File: src/rtl/pipe_fcu.sv
// pipe_fcu: fetch control unit, single-outstanding imem fetch with a skid buffer feeding the IF/ID stage.
module pipe_fcu #(
   parameter int              XLEN     = 32,
   parameter logic [XLEN-1:0] RESET_PC = '0
) (
   input  logic            clk_i,
   input  logic            rst_i,
   input  logic            stall_i,
   input  logic            jmp_i,
   input  logic [XLEN-1:0] jmp_pc_i,
   output logic            imem_req_o,
   output logic [XLEN-1:0] imem_addr_o,
   input  logic            imem_gnt_i,
   input  logic            imem_rvalid_i,
   input  logic [31:0]     imem_rdata_i,
   output logic            inst_valid_o,
   output logic [31:0]     inst_data_o,
   output logic [XLEN-1:0] pc_data_o,
   output logic [XLEN-1:0] pc_next_o
);
   typedef enum logic [1:0] {S_IDLE, S_REQ, S_WAIT, S_HOLD} state_t;
   state_t          state_q, state_d;
   logic [XLEN-1:0] pc_q, skid_pc_q;
   logic [31:0]     skid_inst_q;
   logic            kill_q, free, consume, rsp, load, skid_load, from_skid;
   assign free      = ~inst_valid_o | ~stall_i;
   assign consume   = inst_valid_o & ~stall_i;
   assign rsp       = (state_q == S_WAIT) & imem_rvalid_i;
   assign load      = rsp & ~kill_q & free;
   assign skid_load = rsp & ~kill_q & ~free;
   assign from_skid = (state_q == S_HOLD) & free;
   always_ff @(posedge clk_i) begin
      if (rst_i) state_q <= S_IDLE;
      else       state_q <= state_d;
   end
   always_comb begin
      state_d = state_q;
      case (state_q)
         S_IDLE:  state_d = S_REQ;
         S_REQ:   state_d = imem_gnt_i ? S_WAIT : S_REQ;
         S_WAIT:  state_d = !imem_rvalid_i ? S_WAIT : (jmp_i || kill_q || free) ? S_REQ : S_HOLD;
         S_HOLD:  state_d = (jmp_i || free) ? S_REQ : S_HOLD;
         default: state_d = S_IDLE;
      endcase
   end
   always_comb begin
      imem_req_o  = state_q == S_REQ;
      imem_addr_o = pc_q;
   end
   always_ff @(posedge clk_i) begin
      if (rst_i) begin
         pc_q         <= RESET_PC;
         kill_q       <= 1'b0;
         inst_valid_o <= 1'b0;
         inst_data_o  <= '0;
         pc_data_o    <= '0;
         pc_next_o    <= '0;
         skid_inst_q  <= '0;
         skid_pc_q    <= '0;
      end else if (jmp_i) begin
         // an old-address fetch still in flight must be discarded when it returns
         inst_valid_o <= 1'b0;
         pc_q         <= jmp_pc_i & ~XLEN'(3);
         kill_q       <= (state_q == S_REQ && imem_gnt_i) || (state_q == S_WAIT && !imem_rvalid_i);
      end else begin
         if (rsp) kill_q <= 1'b0;
         if (rsp && !kill_q) pc_q <= pc_q + XLEN'(4);
         if (load) begin
            inst_valid_o <= 1'b1;
            inst_data_o  <= imem_rdata_i;
            pc_data_o    <= pc_q;
            pc_next_o    <= pc_q + XLEN'(4);
         end else if (from_skid) begin
            inst_valid_o <= 1'b1;
            inst_data_o  <= skid_inst_q;
            pc_data_o    <= skid_pc_q;
            pc_next_o    <= skid_pc_q + XLEN'(4);
         end else if (consume) begin
            inst_valid_o <= 1'b0;
         end
         if (skid_load) begin
            skid_inst_q <= imem_rdata_i;
            skid_pc_q   <= pc_q;
         end
      end
   end
endmodule
File: config.mk
export PLATFORM = ihp-sg13g2
export DESIGN_NAME = pipe_fcu
export DESIGN_NICKNAME = d
export VERILOG_FILES = /design/src/rtl/pipe_fcu.sv
export SDC_FILE = /design/constraint.sdc
export NUM_CORES = 1
export LEC_CHECK = 0
export BUFFER_PORTS_ARGS = -buffer_cell sg13g2_buf_2
export CAP_MARGIN = 20
export CORE_ASPECT_RATIO = 1.1
export CORE_MARGIN = 18
export CORE_UTILIZATION = 57
export DETAILED_ROUTE_END_ITERATION = 16
export PLACE_DENSITY = 0.91
export RECOVER_POWER = 50
export REMOVE_ABC_BUFFERS = 1
export SLEW_MARGIN = 10
export SYNTH_ARGS = -nofsm -noshare
export SYNTH_HDL_FRONTEND = slang
export SYNTH_SLANG_ARGS = --single-unit
File: constraint.sdc
create_clock -name clk_i -period 1.6 [get_ports clk_i]
set_clock_uncertainty 0.1 [all_clocks]
set_input_delay 0.08 -clock clk_i [delete_from_list [all_inputs] [get_ports clk_i]]
set_output_delay 0.08 -clock clk_i [all_outputs]
set_load 0.02 [all_outputs]
==> results of run 1 <==
[path summary, 6_finish.rpt]
| path | startpoint | to | slack (ns) | cells after the start |
|---|---|---|---|---|
| worst min register to register | pc_next_o[27]$_SDFFE_PP0P_ | pc_next_o[27]$_SDFFE_PP0P_ | 0.19 | 2 |
| worst max-delay path | skid_pc_q[19]$_SDFFE_PP0P_ | pc_next_o[31]$_SDFFE_PP0P_ | -0.18 | 6 |
| worst max register to register | skid_pc_q[19]$_SDFFE_PP0P_ | pc_next_o[31]$_SDFFE_PP0P_ | -0.18 | 6 |
| worst min-delay path | imem_rdata_i[14] | skid_inst_q[14]$_SDFFE_PP0P_ | 0.16 | 4 |
[flip-flops by register name, indices dropped and copies added, names as in the netlist]
name	flops
imem_addr_o	30
inst_data_o	32
inst_valid_o	1
kill_q	1
pc_data_o	30
pc_next_o	30
skid_inst_q	32
skid_pc_q	30
state_q	2
[critical path, stage by stage, from the launching register on]
cell and delay [ns]:
dfrbpq_1 0.20, nand4_1 0.24, nor4_2 0.38, and4_1 0.29, nand3_1 0.13, mux2_1 0.16
nor4_2 0.14
[synthesized netlist by cell type, types with 20 or more instances]
master    number
xor2_1        36
dfrbpq_1     188
xnor2_1       46
nor3_1        25
a21oi_1      188
nor2_1        83
buf_1         80
and2_1        20
nand4_1       26
nand3_1      102
o21ai_1       38
buf_2         37
nand2_1      275
[cell type report]
class / instances / area, µm²
repair buffers: 515 / 4890
fillers: 1386 / 8110
tie cells: 194 / 1410
inverters: 9 / 49.0
clock buffers: 49 / 1500
multi-input cells: 936 / 8940
flip-flops and latches: 188 / 9220
clock inverters: 4 / 21.8
[report_power, final]
group,switching [W],total (W),internal [W]
registers,0.0000464,0.00649,0.00644
clock network,0.00151,0.00448,0.00298
logic,0.000422,0.000712,0.000289
total,0.00198,0.0117,0.00971
[metal layers]
| layer | track usage, % | routed length [µm] |
|---|---|---|
| Metal2 | 37.7 | 27000 |
| Metal4 | 3.31 | 9470 |
| Metal3 | 19.1 | 21600 |
| Metal5 | 0 | 124 |
[cells in the final DEF (no fill, tap or decap), drive strengths merged, types with 18 or more instances in the layout]
| master | n |
|---|---|
| buf | 492 |
| nand2 | 275 |
| tiehi | 188 |
| a21oi | 188 |
| dfrbpq | 188 |
| nand3 | 102 |
| nor2 | 84 |
| dlygate4sd3 | 72 |
| xnor2 | 46 |
| o21ai | 38 |
| xor2 | 36 |
| nor3 | 27 |
| nand4 | 26 |
| and2 | 20 |
| nor4 | 18 |
[through the flow]
stage          cell area (µm²)  power (W)  setup WS (ns)  utilization [%]
6_report                 26000     0.0117         -0.179             76.2
5_1_grt                  26000     0.0120         -0.248             76.2
4_1_cts                  25800     0.0116        0.00652             75.6
3_5_place_dp             23100    0.00707        -0.0783             67.5
3_3_place_gp             23100    0.00706         0.0424             67.5
2_1_floorplan            19400    0.00677          -1.95                -
[timing repair]
item | CTS | global route
gates resized for setup | 0 | 63
setup buffers | 4 | 18
pin swaps | 2 | 21
setup endpoints to repair | 8 | 142
gates cloned | 0 | 0
hold buffers | 72 | 0
endpoints found under the hold margin | 101 | 0
[cell families (layout without fill, tap and decap cells)]
family                    Yosys count  count (layout)  synth area share [%]
AOI/OAI and AO/OA                 258             258                  12.5
xor gates and xnor gates           82              82                  6.02
buffers and inverters             166             577                  9.01
DFF                               188             188                  46.6
muxes                              11              11                  1.01
other                               2             194                0.0734
and+or+nand+nor                   585             585                  24.7
==> PnR_summary.wiki, run 1 <==
{| class="wikitable"
! Metric !! Value
|-
| Run status || finished, violations left
|-
| Violations in the final reports || fanout limit, setup timing
|-
| Startpoint type of the worst setup path || register
|-
| Number of CTS-inserted buffers || 49
|-
| Initial standard-cell utilization of the core || 57.9%
|-
| Die outline area || 49400 µm²
|-
| Worst Path Class, Setup || register to register
|-
| Post-route ant nets || 0
|-
| Gpl congestion || 0.543
|-
| Part of the cycle the worst path needs || 111%
|-
| Endpoint type of the worst setup path || register
|-
| Netlist cell types || 34
|-
| Worst hold slack across all endpoints || between 0.15 and 0.2 ns
|-
| Global routing usage summed across all routing layers || 14.5%
|-
| Arrival time at the worst endpoint || 1.91 ns
|-
| Maximum capacitance violations || 0
|-
| Placeable core region || about 34000 µm²
|-
| Post-synth design cell area || 19800 µm²
|-
| Largest fanout of any net on the critical path || 3
|-
| Final setup violation count || 11
|-
| Worst EP required || roughly 1.7 ns
|-
| Post-layout worst setup margin || -0.179 ns
|-
| CTS tree || done
|-
| Top cells by area, synth || dfrbpq_1, nand2_1, a21oi_1
|-
| Total wirelength of the detailed-routed design || 58.2 mm
|-
| HPWL Detailed || 37.5 mm
|-
| Width of the chip || 214 µm
|-
| Final critical-path required period || 1.78 ns
|-
| Synthesized flop and latch total || 188
|-
| Maximum number of buffers from clock root to sink || 3
|-
| Starting DRT DRC Count || 1422
|-
| Vias || 12300
|-
| H-tree lvl count || 5
|-
| Slew Viols, Final || 0
|-
| Average cell area after synthesis || 15.3 µm²
|-
| Clock root buffer || buf_8
|-
| Gate count of the mapped netlist || around 1300
|-
| # nets final || 1963
|-
| Power density of the placed cells || 449 nW/µm²
|-
| Instance count after placement with tap cells included || approximately 1700
|-
| Area Overhead vs Synth || 31.7%
|-
| Aggregate global routing overflow || 0
|-
| Number of remaining DRC errors || 0
|-
| Hold Fails Final Rpt || 0
|-
| Clock Latency Late Sink || 0.38 ns
|-
| Detail-routed net length per standard cell || 30.7 µm
|-
| First-pass iteration count of the detailed router || 5
|-
| Transition time of the tightest slew-check pin || 0.358 ns
|-
| Number of global-route vias before repair || between 10000 and 15000
|-
| Ports || 200
|-
| Max Fclk || around 560 MHz
|-
| RSZ-0062 raised after global routing || yes
|-
| Accumulated negative setup slack || -1.33 ns
|-
| N_diodes || 0
|-
| Height of the die || 231 µm
|-
| Max-slew headroom || a little under nine tenths
|-
| Input/output buffers || 191
|-
| Portion of the post-synthesis area used by sequential elements || 46.6%
|-
| Antenna violations before repair || 0
|-
| Ys flop type || dfrbpq_1
|-
| Num Clock Sinks || 188
|-
| Synth warnings || 1
|-
| Number of max-fanout violations in the final report || 1
|-
| Ratio of cells with drive above 1 in the final layout || 13.3%
|-
| Share of the synthesized area in the top cell type || 46.6%
|-
| Maximum number of pins on one net before global-route repair || 17
|-
| Path class of the lowest-slack min-delay path || input port to register
|-
| Worst ir drop on vdd || approximately 8.6 mV
|-
| Post-route insts no fill || 1895
|-
| Leak || 696 nW
|-
| Global-route wire length before repair || 82.9 mm
|-
| Routed via count divided by cell count || 6.50
|-
| Clock slew seen by the registers of the worst setup and hold paths || 0.03 ns
|-
| Number of well taps || 0
|-
| Num rows || 51
|-
| Post-synthesis cell type with the largest combined area || dfrbpq_1
|}
Note: power is estimated with default switching activity, not from simulation.
==> run 2: changes to the inputs <==
CORE_MARGIN = default   (was 18)
CTS_BUF_LIST = sg13g2_buf_2 sg13g2_buf_4 sg13g2_buf_8   (was default)
==> run 2 against run 1 <==
Against the previous run:
- the flow still finishes with violations (fanout limit, setup timing)
- hold slack worse by 0.13 ns
- combinational power down 4.6%
- via count shrank 2.1%
- clock-buffer cell count stayed put
- clock power decreased by 17%
- sequential share of layout area grew 0.76 points
- critical path depth rose by 3
- maximum frequency grew 7.0%
- largest power group unchanged
==> PnR_summary.wiki, run 2 (synthesis results as in run 1) <==
{| class="wikitable"
! Metric !! Value
|-
| Maximum number of buffers from clock root to sink || 3 (unchanged)
|-
| RSZ-0062 raised after global routing || yes
|-
| Number of well taps || 0 (unchanged)
|-
| Final setup violation count || 12 (+1)
|-
| Metal2 WL || 25.9 mm (-4.1%)
|-
| Routed length on Metal4 || 7.65 mm (-19%)
|-
| Setup slack of the worst register-to-register path || -0.06 ns (+0.12 ns)
|-
| Detail-routed net length per standard cell || 29.0 µm (-5.5%)
|-
| Number of CTS-inserted buffers || 49 (unchanged)
|-
| Starting DRT DRC Count || 1203 (-15%)
|-
| Global routing usage summed across all routing layers || 14.0% (-0.42 points)
|-
| Part of the cycle the worst path needs || 104% (-7.3 points)
|-
| Number of global-route vias before repair || 11100 (-3.4%)
|-
| Run status || finished, violations left
|-
| Max Fclk || 602 MHz (+7.0%)
|-
| Aggregate global routing overflow || 0 (unchanged)
|-
| Ratio of cells with drive above 1 in the final layout || 11.6% (-1.7 points)
|-
| Placeable core region || 34100 µm² (unchanged)
|-
| Area used by multi-input combinational logic || 8880 µm² (-0.67%)
|-
| Vias || 12100 (-2.1%)
|-
| Post-route insts no fill || 1889 (-0.32%)
|-
| Post-layout worst setup margin || -0.0619 ns (+0.117 ns)
|-
| Fill cell total of the finished layout || 1411 (+1.8%)
|-
| DP Area || 23000 µm² (about the same)
|-
| Clock slew seen by the registers of the worst setup and hold paths || 0.03 ns (about the same)
|-
| Instance count after placement with tap cells included || 1747 (-0.057%)
|-
| Destination of the worst register-to-register timing path || pc_next_o[10]$_SDFFE_PP0P_
|-
| Post-route ant nets || 0 (unchanged)
|-
| Number of remaining DRC errors || 0 (unchanged)
|-
| H-tree lvl count || 5 (unchanged)
|-
| Slew Viols, Final || 0 (unchanged)
|-
| Initial standard-cell utilization of the core || 57.9% (unchanged)
|-
| Final critical-path required period || 1.66 ns (-0.117 ns)
|-
| Routed via count divided by cell count || 6.39 (-1.8%)
|-
| Transition time of the tightest slew-check pin || 0.342 ns (-0.0162 ns)
|-
| Metal3 layer wire length in the routed design || 21.1 mm (-2.4%)
|-
| Largest fanout of any net on the critical path || 7 (+4)
|-
| Total wirelength of the detailed-routed design || 54.8 mm (-5.8%)
|-
| Clock Latency Late Sink || 0.31 ns (-0.07 ns)
|-
| Global-route wire length before repair || 78.8 mm (-5.0%)
|-
| Worst Path Class, Setup || register to register
|-
| Number of max-fanout violations in the final report || 1 (unchanged)
|-
| Violations in the final reports || fanout limit, setup timing
|-
| Leading cell type in the layout, fill and taps excluded || buf_1
|-
| CTS tree || done
|-
| Worst ir drop on vdd || 7.76 mV (-9.6%)
|-
| Capture point of the worst path || pc_next_o[10]$_SDFFE_PP0P_
|-
| Crit. Startpoint || imem_addr_o[5]$_SDFFE_PP0P_
|-
| HPWL Detailed || 37.9 mm (+1.1%)
|-
| Clock root buffer || buf_8
|-
| Ports || 200 (unchanged)
|-
| Register Area || 9220 µm² (about the same)
|-
| # nets final || 1957 (-0.31%)
|-
| Post-layout total power || 0.0109 W (-7.1%)
|-
| N_diodes || 0 (unchanged)
|-
| Leak || 722 nW (+3.7%)
|-
| Path class of the lowest-slack min-delay path || input port to register
|-
| Max-slew headroom || 86.4% (+0.65 points)
|-
| Most frequent cells in the layout || buf_1, nand2_1, a21oi_1, tiehi, dfrbpq_1
|-
| Arrival time at the worst endpoint || 1.74 ns (-0.17 ns)
|-
| Num rows || 51 (unchanged)
|-
| Maximum number of pins on one net before global-route repair || 17 (unchanged)
|-
| Power density of the placed cells || 426 nW/µm² (-5.0%)
|-
| Top layer reached by signal wires || Metal5
|-
| Startpoint type of the worst setup path || register
|-
| Gpl congestion || 0.529 (-2.5%)
|-
| Logic depth of the worst register-to-register path || 9 (+3)
|-
| Maximum capacitance violations || 0 (unchanged)
|-
| Die outline area || 48900 µm² (-0.90%)
|-
| Hold Fails Final Rpt || 0 (unchanged)
|-
| R2r startpoint || imem_addr_o[5]$_SDFFE_PP0P_
|-
| Input/output buffers || 191 (unchanged)
|-
| Area Overhead vs Synth || 28.9%
|-
| Final Cell Area || 25500 µm² (-2.1%)
|-
| Height of the die || 230 µm (-0.43%)
|-
| Largest regs || inst_data_o: 32 flops, skid_inst_q: 32 flops
|-
| Worst EP required || 1.68 ns (-0.05 ns)
|-
| First-pass iteration count of the detailed router || 5 (unchanged)
|-
| Endpoint type of the worst setup path || register
|-
| Width of the chip || 213 µm (-0.47%)
|-
| Antenna violations before repair || 0 (unchanged)
|-
| Num Clock Sinks || 188 (unchanged)
|}
-- run 2: cell count changes in the layout (fill, tap and decap cells not counted), sizes merged --
cell and delta:
buf +1, dlygate4sd3 -7
-- run 2: how the worst min path moves through the flow --
stage / start / end / depth (start not counted)
after detailed placement: imem_rdata_i[26] / skid_inst_q[26]$_SDFFE_PP0P_ / 3
after global routing: jmp_i / state_q[1]$_SDFF_PP0_ / 4
after CTS: stall_i / state_q[1]$_SDFF_PP0_ / 5
after floorplan: rst_i / imem_addr_o[14]$_SDFFE_PP0P_ / 1
after global placement: imem_rdata_i[11] / skid_inst_q[11]$_SDFFE_PP0P_ / 3
final: jmp_i / state_q[1]$_SDFF_PP0_ / 4
-- run 2: worst max-delay path: stages (launching register included) --
cell and delay (ns):
dfrbpq_2 0.20, buf_2 0.08, buf_1 0.09, and4_1 0.20
nand4_1 0.17, buf_2 0.17, nor2_1 0.11, xnor2_1 0.15
mux2_1 0.17, o21ai_1 0.08
-- run 2: layout make-up --
class | count | area share, %
multi-input combinational | 936 | 34.8
inverter | 9 | 0.192
clock buffer | 49 | 4.54
clock inverter | 4 | 0.0855
sequential | 188 | 36.2
timing repair buffer | 509 | 18.6
tie | 194 | 5.53
-- run 2: power by group --
group | internal [W] | switching, W
registers | 0.00644 | 0.0000421
clock network | 0.00225 | 0.00144
logic | 0.000271 | 0.000408
total | 0.00896 | 0.00189
-- run 2: stage by stage --
| stage | setup slack [ns] | util [%] | TNS (ns) | hold slack (ns) |
|---|---|---|---|---|
| CTS | 0.00280 | 74.1 | 0 | 0.00311 |
| global placement | 0.0761 | 67.5 | 0 | 0.156 |
| global route | -0.0967 | 74.6 | -1.10 | 0.000100 |
| finish | -0.0619 | 74.6 | -0.293 | 0.0257 |
| floorplan | -1.95 | - | -232.56 | 0.0327 |
| detailed placement | 0.00210 | 67.5 | 0 | 0.158 |
-- run 2: repair_timing --
action	in CTS	in global routing
resized for setup	0	38
endpoints found under the hold margin	96	0
hold buffers	65	0
setup buffers	3	21
pin swaps	1	21
setup endpoints to repair	1	132
-- run 2: layer usage --
| layer | track usage, % | up-vias |
|---|---|---|
| Metal3 | 19.2 | 1021 |
| Metal4 | 2.09 | 48 |
| Metal1 | - | 5482 |
| Metal5 | 0 | - |
| Metal2 | 37.2 | 5512 |
==> run 3: changes to the inputs <==
ABC_AREA = 1   (was default)
CORE_UTILIZATION = 56   (was 57)
CTS_BUF_LIST = default   (was sg13g2_buf_2 sg13g2_buf_4 sg13g2_buf_8)
CTS_CLUSTER_SIZE = 4   (was default)
==> run 3 against run 2 <==
Against the previous run:
- the flow still finishes with violations (fanout limit, setup timing)
- synthesized cell count fell by 14%
- maximum frequency fell by 38%
- hold slack improved by 0.14 ns
- critical endpoint is now pc_next_o[30]$_SDFFE_PP0P_
- via count fell by 12%
- highest routed layer unchanged
- area after synthesis fell by 13%
- sequential power rose by 1%
- clock power rose by 21%
- register-to-register slack got worse by 1.0 ns
- design area fell by 4.8%
==> PnR_summary.wiki, run 3 <==
{| class="wikitable"
! Metric !! Value
|-
| DP Area || 21300 µm² (-7.5%)
|-
| Crit. Startpoint || imem_addr_o[3]$_SDFFE_PP0P_
|-
| Accumulated negative setup slack || -26.21 ns (-25.92 ns)
|-
| Power density of the placed cells || 488 nW/µm² (+14%)
|-
| Clock root buffer || buf_8
|-
| Initial standard-cell utilization of the core || 56.9% (-1.0 points)
|-
| Arrival time at the worst endpoint || 2.82 ns (+1.08 ns)
|-
| Fill cell total of the finished layout || 1161 (-18%)
|-
| Slew Viols, Final || 0 (unchanged)
|-
| Final core area utilization || 80.5% (+5.9 points)
|-
| Leading cell type in the layout, fill and taps excluded || buf_1
|-
| Violations in the final reports || fanout limit, setup timing
|-
| Synth warnings || 1 (unchanged)
|-
| Share of the synthesized area in the top cell type || 53.7% (+7.1 points)
|-
| CTS tree || done
|-
| Die outline area || 44100 µm² (-9.9%)
|-
| Post-layout total power || 0.0118 W (+9.0%)
|-
| RSZ-0062 raised after global routing || yes
|-
| Metal3 layer wire length in the routed design || 17.8 mm (-15%)
|-
| Part of the cycle the worst path needs || 167% (+63 points)
|-
| Global-route wire length before repair || 70.7 mm (-10%)
|-
| Number of global-route vias before repair || 10100 (-8.7%)
|-
| Logic depth of the worst register-to-register path || 21 (+12)
|-
| HPWL Detailed || 30.5 mm (-20%)
|-
| Hold Fails Final Rpt || 0 (unchanged)
|-
| Transition time of the tightest slew-check pin || 0.227 ns (-0.114 ns)
|-
| Max Fclk || 375 MHz (-38%)
|-
| Ys flop type || dfrbpq_1
|-
| Worst Path Class, Setup || register to register
|-
| Routed length on Metal4 || 4.95 mm (-35%)
|-
| Width of the chip || 202 µm (-5.0%)
|-
| Largest regs || inst_data_o: 32 flops, skid_inst_q: 32 flops
|-
| Detail-routed net length per standard cell || 26.6 µm (-8.5%)
|-
| Routed via count divided by cell count || 6.00 (-6.1%)
|-
| Ratio of cells with drive above 1 in the final layout || 14.8% (+3.1 points)
|-
| Total wirelength of the detailed-routed design || 46.7 mm (-15%)
|-
| Height of the die || 218 µm (-5.1%)
|-
| Area Overhead vs Synth || 41.5%
|-
| Maximum number of buffers from clock root to sink || 3 (unchanged)
|-
| Placeable core region || 30100 µm² (-12%)
|-
| Largest fanout of any net on the critical path || 3 (-4)
|-
| Clock Latency Late Sink || 0.37 ns (+0.06 ns)
|-
| Num rows || 48 (-5.9%)
|-
| Gate count of the mapped netlist || 1117 (-14%)
|-
| Area used by multi-input combinational logic || 6770 µm² (-24%)
|-
| Most frequent cells in the layout || buf_1, a21oi_1, tiehi
|-
| Number of remaining DRC errors || 0 (unchanged)
|-
| Aggregate global routing overflow || 0 (unchanged)
|-
| Maximum number of pins on one net before global-route repair || 17 (unchanged)
|-
| Post-route ant nets || 0 (unchanged)
|-
| Input/output buffers || 191 (unchanged)
|-
| Register Area || 9220 µm² (about the same)
|-
| Portion of the post-synthesis area used by sequential elements || 53.7% (+7.1 points)
|-
| Global routing usage summed across all routing layers || 13.6% (-0.40 points)
|-
| Final critical-path required period || 2.67 ns (+1.01 ns)
|-
| Setup slack of the worst register-to-register path || -1.07 ns (-1.01 ns)
|-
| Vias || 10600 (-12%)
|-
| Antenna violations before repair || 0 (unchanged)
|-
| N_diodes || 0 (unchanged)
|-
| Max-slew headroom || 90.9% (+4.6 points)
|-
| Starting DRT DRC Count || 868 (-28%)
|-
| Capture point of the worst path || pc_next_o[30]$_SDFFE_PP0P_
|-
| Leak || 560 nW (-22%)
|-
| H-tree lvl count || 5 (unchanged)
|-
| Post-layout worst setup margin || -1.07 ns (-1.01 ns)
|-
| Worst EP required || 1.75 ns (+0.07 ns)
|-
| Number of well taps || 0 (unchanged)
|-
| Number of CTS-inserted buffers || 49 (unchanged)
|-
| Run status || finished, violations left
|-
| Final setup violation count || 44 (+32)
|-
| Startpoint type of the worst setup path || register
|-
| Ports || 200 (unchanged)
|-
| Maximum capacitance violations || 0 (unchanged)
|-
| Gpl congestion || 0.542 (+2.5%)
|-
| Number of max-fanout violations in the final report || 1 (unchanged)
|-
| Worst ir drop on vdd || 20.5 mV (+160%)
|-
| Destination of the worst register-to-register timing path || pc_next_o[30]$_SDFFE_PP0P_
|-
| Path class of the lowest-slack min-delay path || input port to register
|-
| Top cells by area, synth || dfrbpq_1, a21oi_1, o21ai_1
|-
| Metal2 WL || 23.9 mm (-7.5%)
|-
| Final Cell Area || 24300 µm² (-4.8%)
|-
| Num Clock Sinks || 188 (unchanged)
|-
| Post-synth design cell area || 17100 µm² (-13%)
|-
| Post-synthesis cell type with the largest combined area || dfrbpq_1
|-
| Netlist cell types || 28 (-18%)
|-
| Synthesized flop and latch total || 188 (unchanged)
|-
| Most common cell in the synthesized netlist || a21oi_1
|-
| Clock slew seen by the registers of the worst setup and hold paths || 0.03 ns (about the same)
|-
| # nets final || 1828 (-6.6%)
|-
| R2r startpoint || imem_addr_o[3]$_SDFFE_PP0P_
|-
| Average cell area after synthesis || 15.3 µm² (+0.32%)
|-
| Endpoint type of the worst setup path || register
|-
| First-pass iteration count of the detailed router || 5 (unchanged)
|-
| Most numerous cell types in the synthesized netlist || a21oi_1, dfrbpq_1, o21ai_1
|}
run 3: cell types whose count changed in the layout (fill, tap and decap cells not counted), moves of 47 or more:
cell     delta
nand2_1   -216
o21ai_1   +128
nand3_1    -88
inv_1      +79
a21oi_1    +61
a22oi_1    +47
run 3: metal layers:
layer	vias up	share of wire, %	GRT usage, %
Metal1	5062	-	-
Metal2	4814	51	37.3
Metal3	676	38	18.1
Metal4	4	11	1.74
Metal5	-	0.034	0
run 3: area by class of cell:
class	instances	area share (%)
flip-flops and latches	188	38.0
repair buffers	504	19.9
inverters	92	2.09
clock buffers	49	6.20
multi-input cells	729	27.9
tie cells	194	5.80
clock inverters	4	0.0897
run 3: cell families after synthesis:
group | Yosys count | share of synthesized area (%)
AOI/OAI and AO/OA | 478 | 25.9
other | 2 | 0.0847
DFF | 188 | 53.7
xor gates and xnor gates | 18 | 1.52
and+or+nand+nor | 233 | 11.0
buffers and inverters | 198 | 7.72
run 3: worst min path at each step:
stage	start	end	slack [ns]	depth (start not counted)
after floorplan	rst_i	imem_addr_o[31]$_SDFFE_PP0P_	0.03	1
after global placement	rst_i	imem_addr_o[24]$_SDFFE_PP0P_	0.14	2
after detailed placement	rst_i	imem_addr_o[24]$_SDFFE_PP0P_	0.13	2
after CTS	rst_i	imem_addr_o[24]$_SDFFE_PP0P_	0.10	3
after global routing	rst_i	imem_addr_o[24]$_SDFFE_PP0P_	0.15	3
final	rst_i	imem_addr_o[24]$_SDFFE_PP0P_	0.16	3
run 3: through the flow:
step / setup WS (ns) / hold WS, ns / cells
2_1_floorplan: -5.44 / 0.0299 / 1203
3_3_place_gp: -0.852 / 0.137 / 1612
3_5_place_dp: -0.945 / 0.134 / 1613
4_1_cts: -0.793 / 0.103 / 1760
5_1_grt: -1.27 / 0.146 / 1760
6_report: -1.07 / 0.164 / 1760
run 3: power breakdown:
group          switching (W)  internal, W
combinational       0.000468     0.000306
sequential         0.0000585      0.00652
clock                0.00151      0.00298
total                0.00204      0.00980
run 3: what timing repair did:
action	CTS	global route
setup endpoints to repair	59	134
endpoints found under the hold margin	98	0
pin swaps	15	13
gates resized for setup	27	52
hold buffers	68	0
setup buffers	26	12
run 3: critical path: stages, from the launching register on:
cell      delay [ns]
dfrbpq_2        0.19
nand2_2         0.06
nor3_2          0.14
nand4_1         0.13
buf_2           0.11
nor3_2          0.10
buf_1           0.09
nand4_1         0.09
buf_2           0.11
nor3_2          0.12
nand4_1         0.20
nor3_2          0.14
nand4_1         0.12
buf_4           0.11
nor2_2          0.07
nand2_2         0.06
nor2_2          0.12
nand3_1         0.15
buf_1           0.12
nand3_1         0.06
and2_1          0.11
a21oi_2         0.06
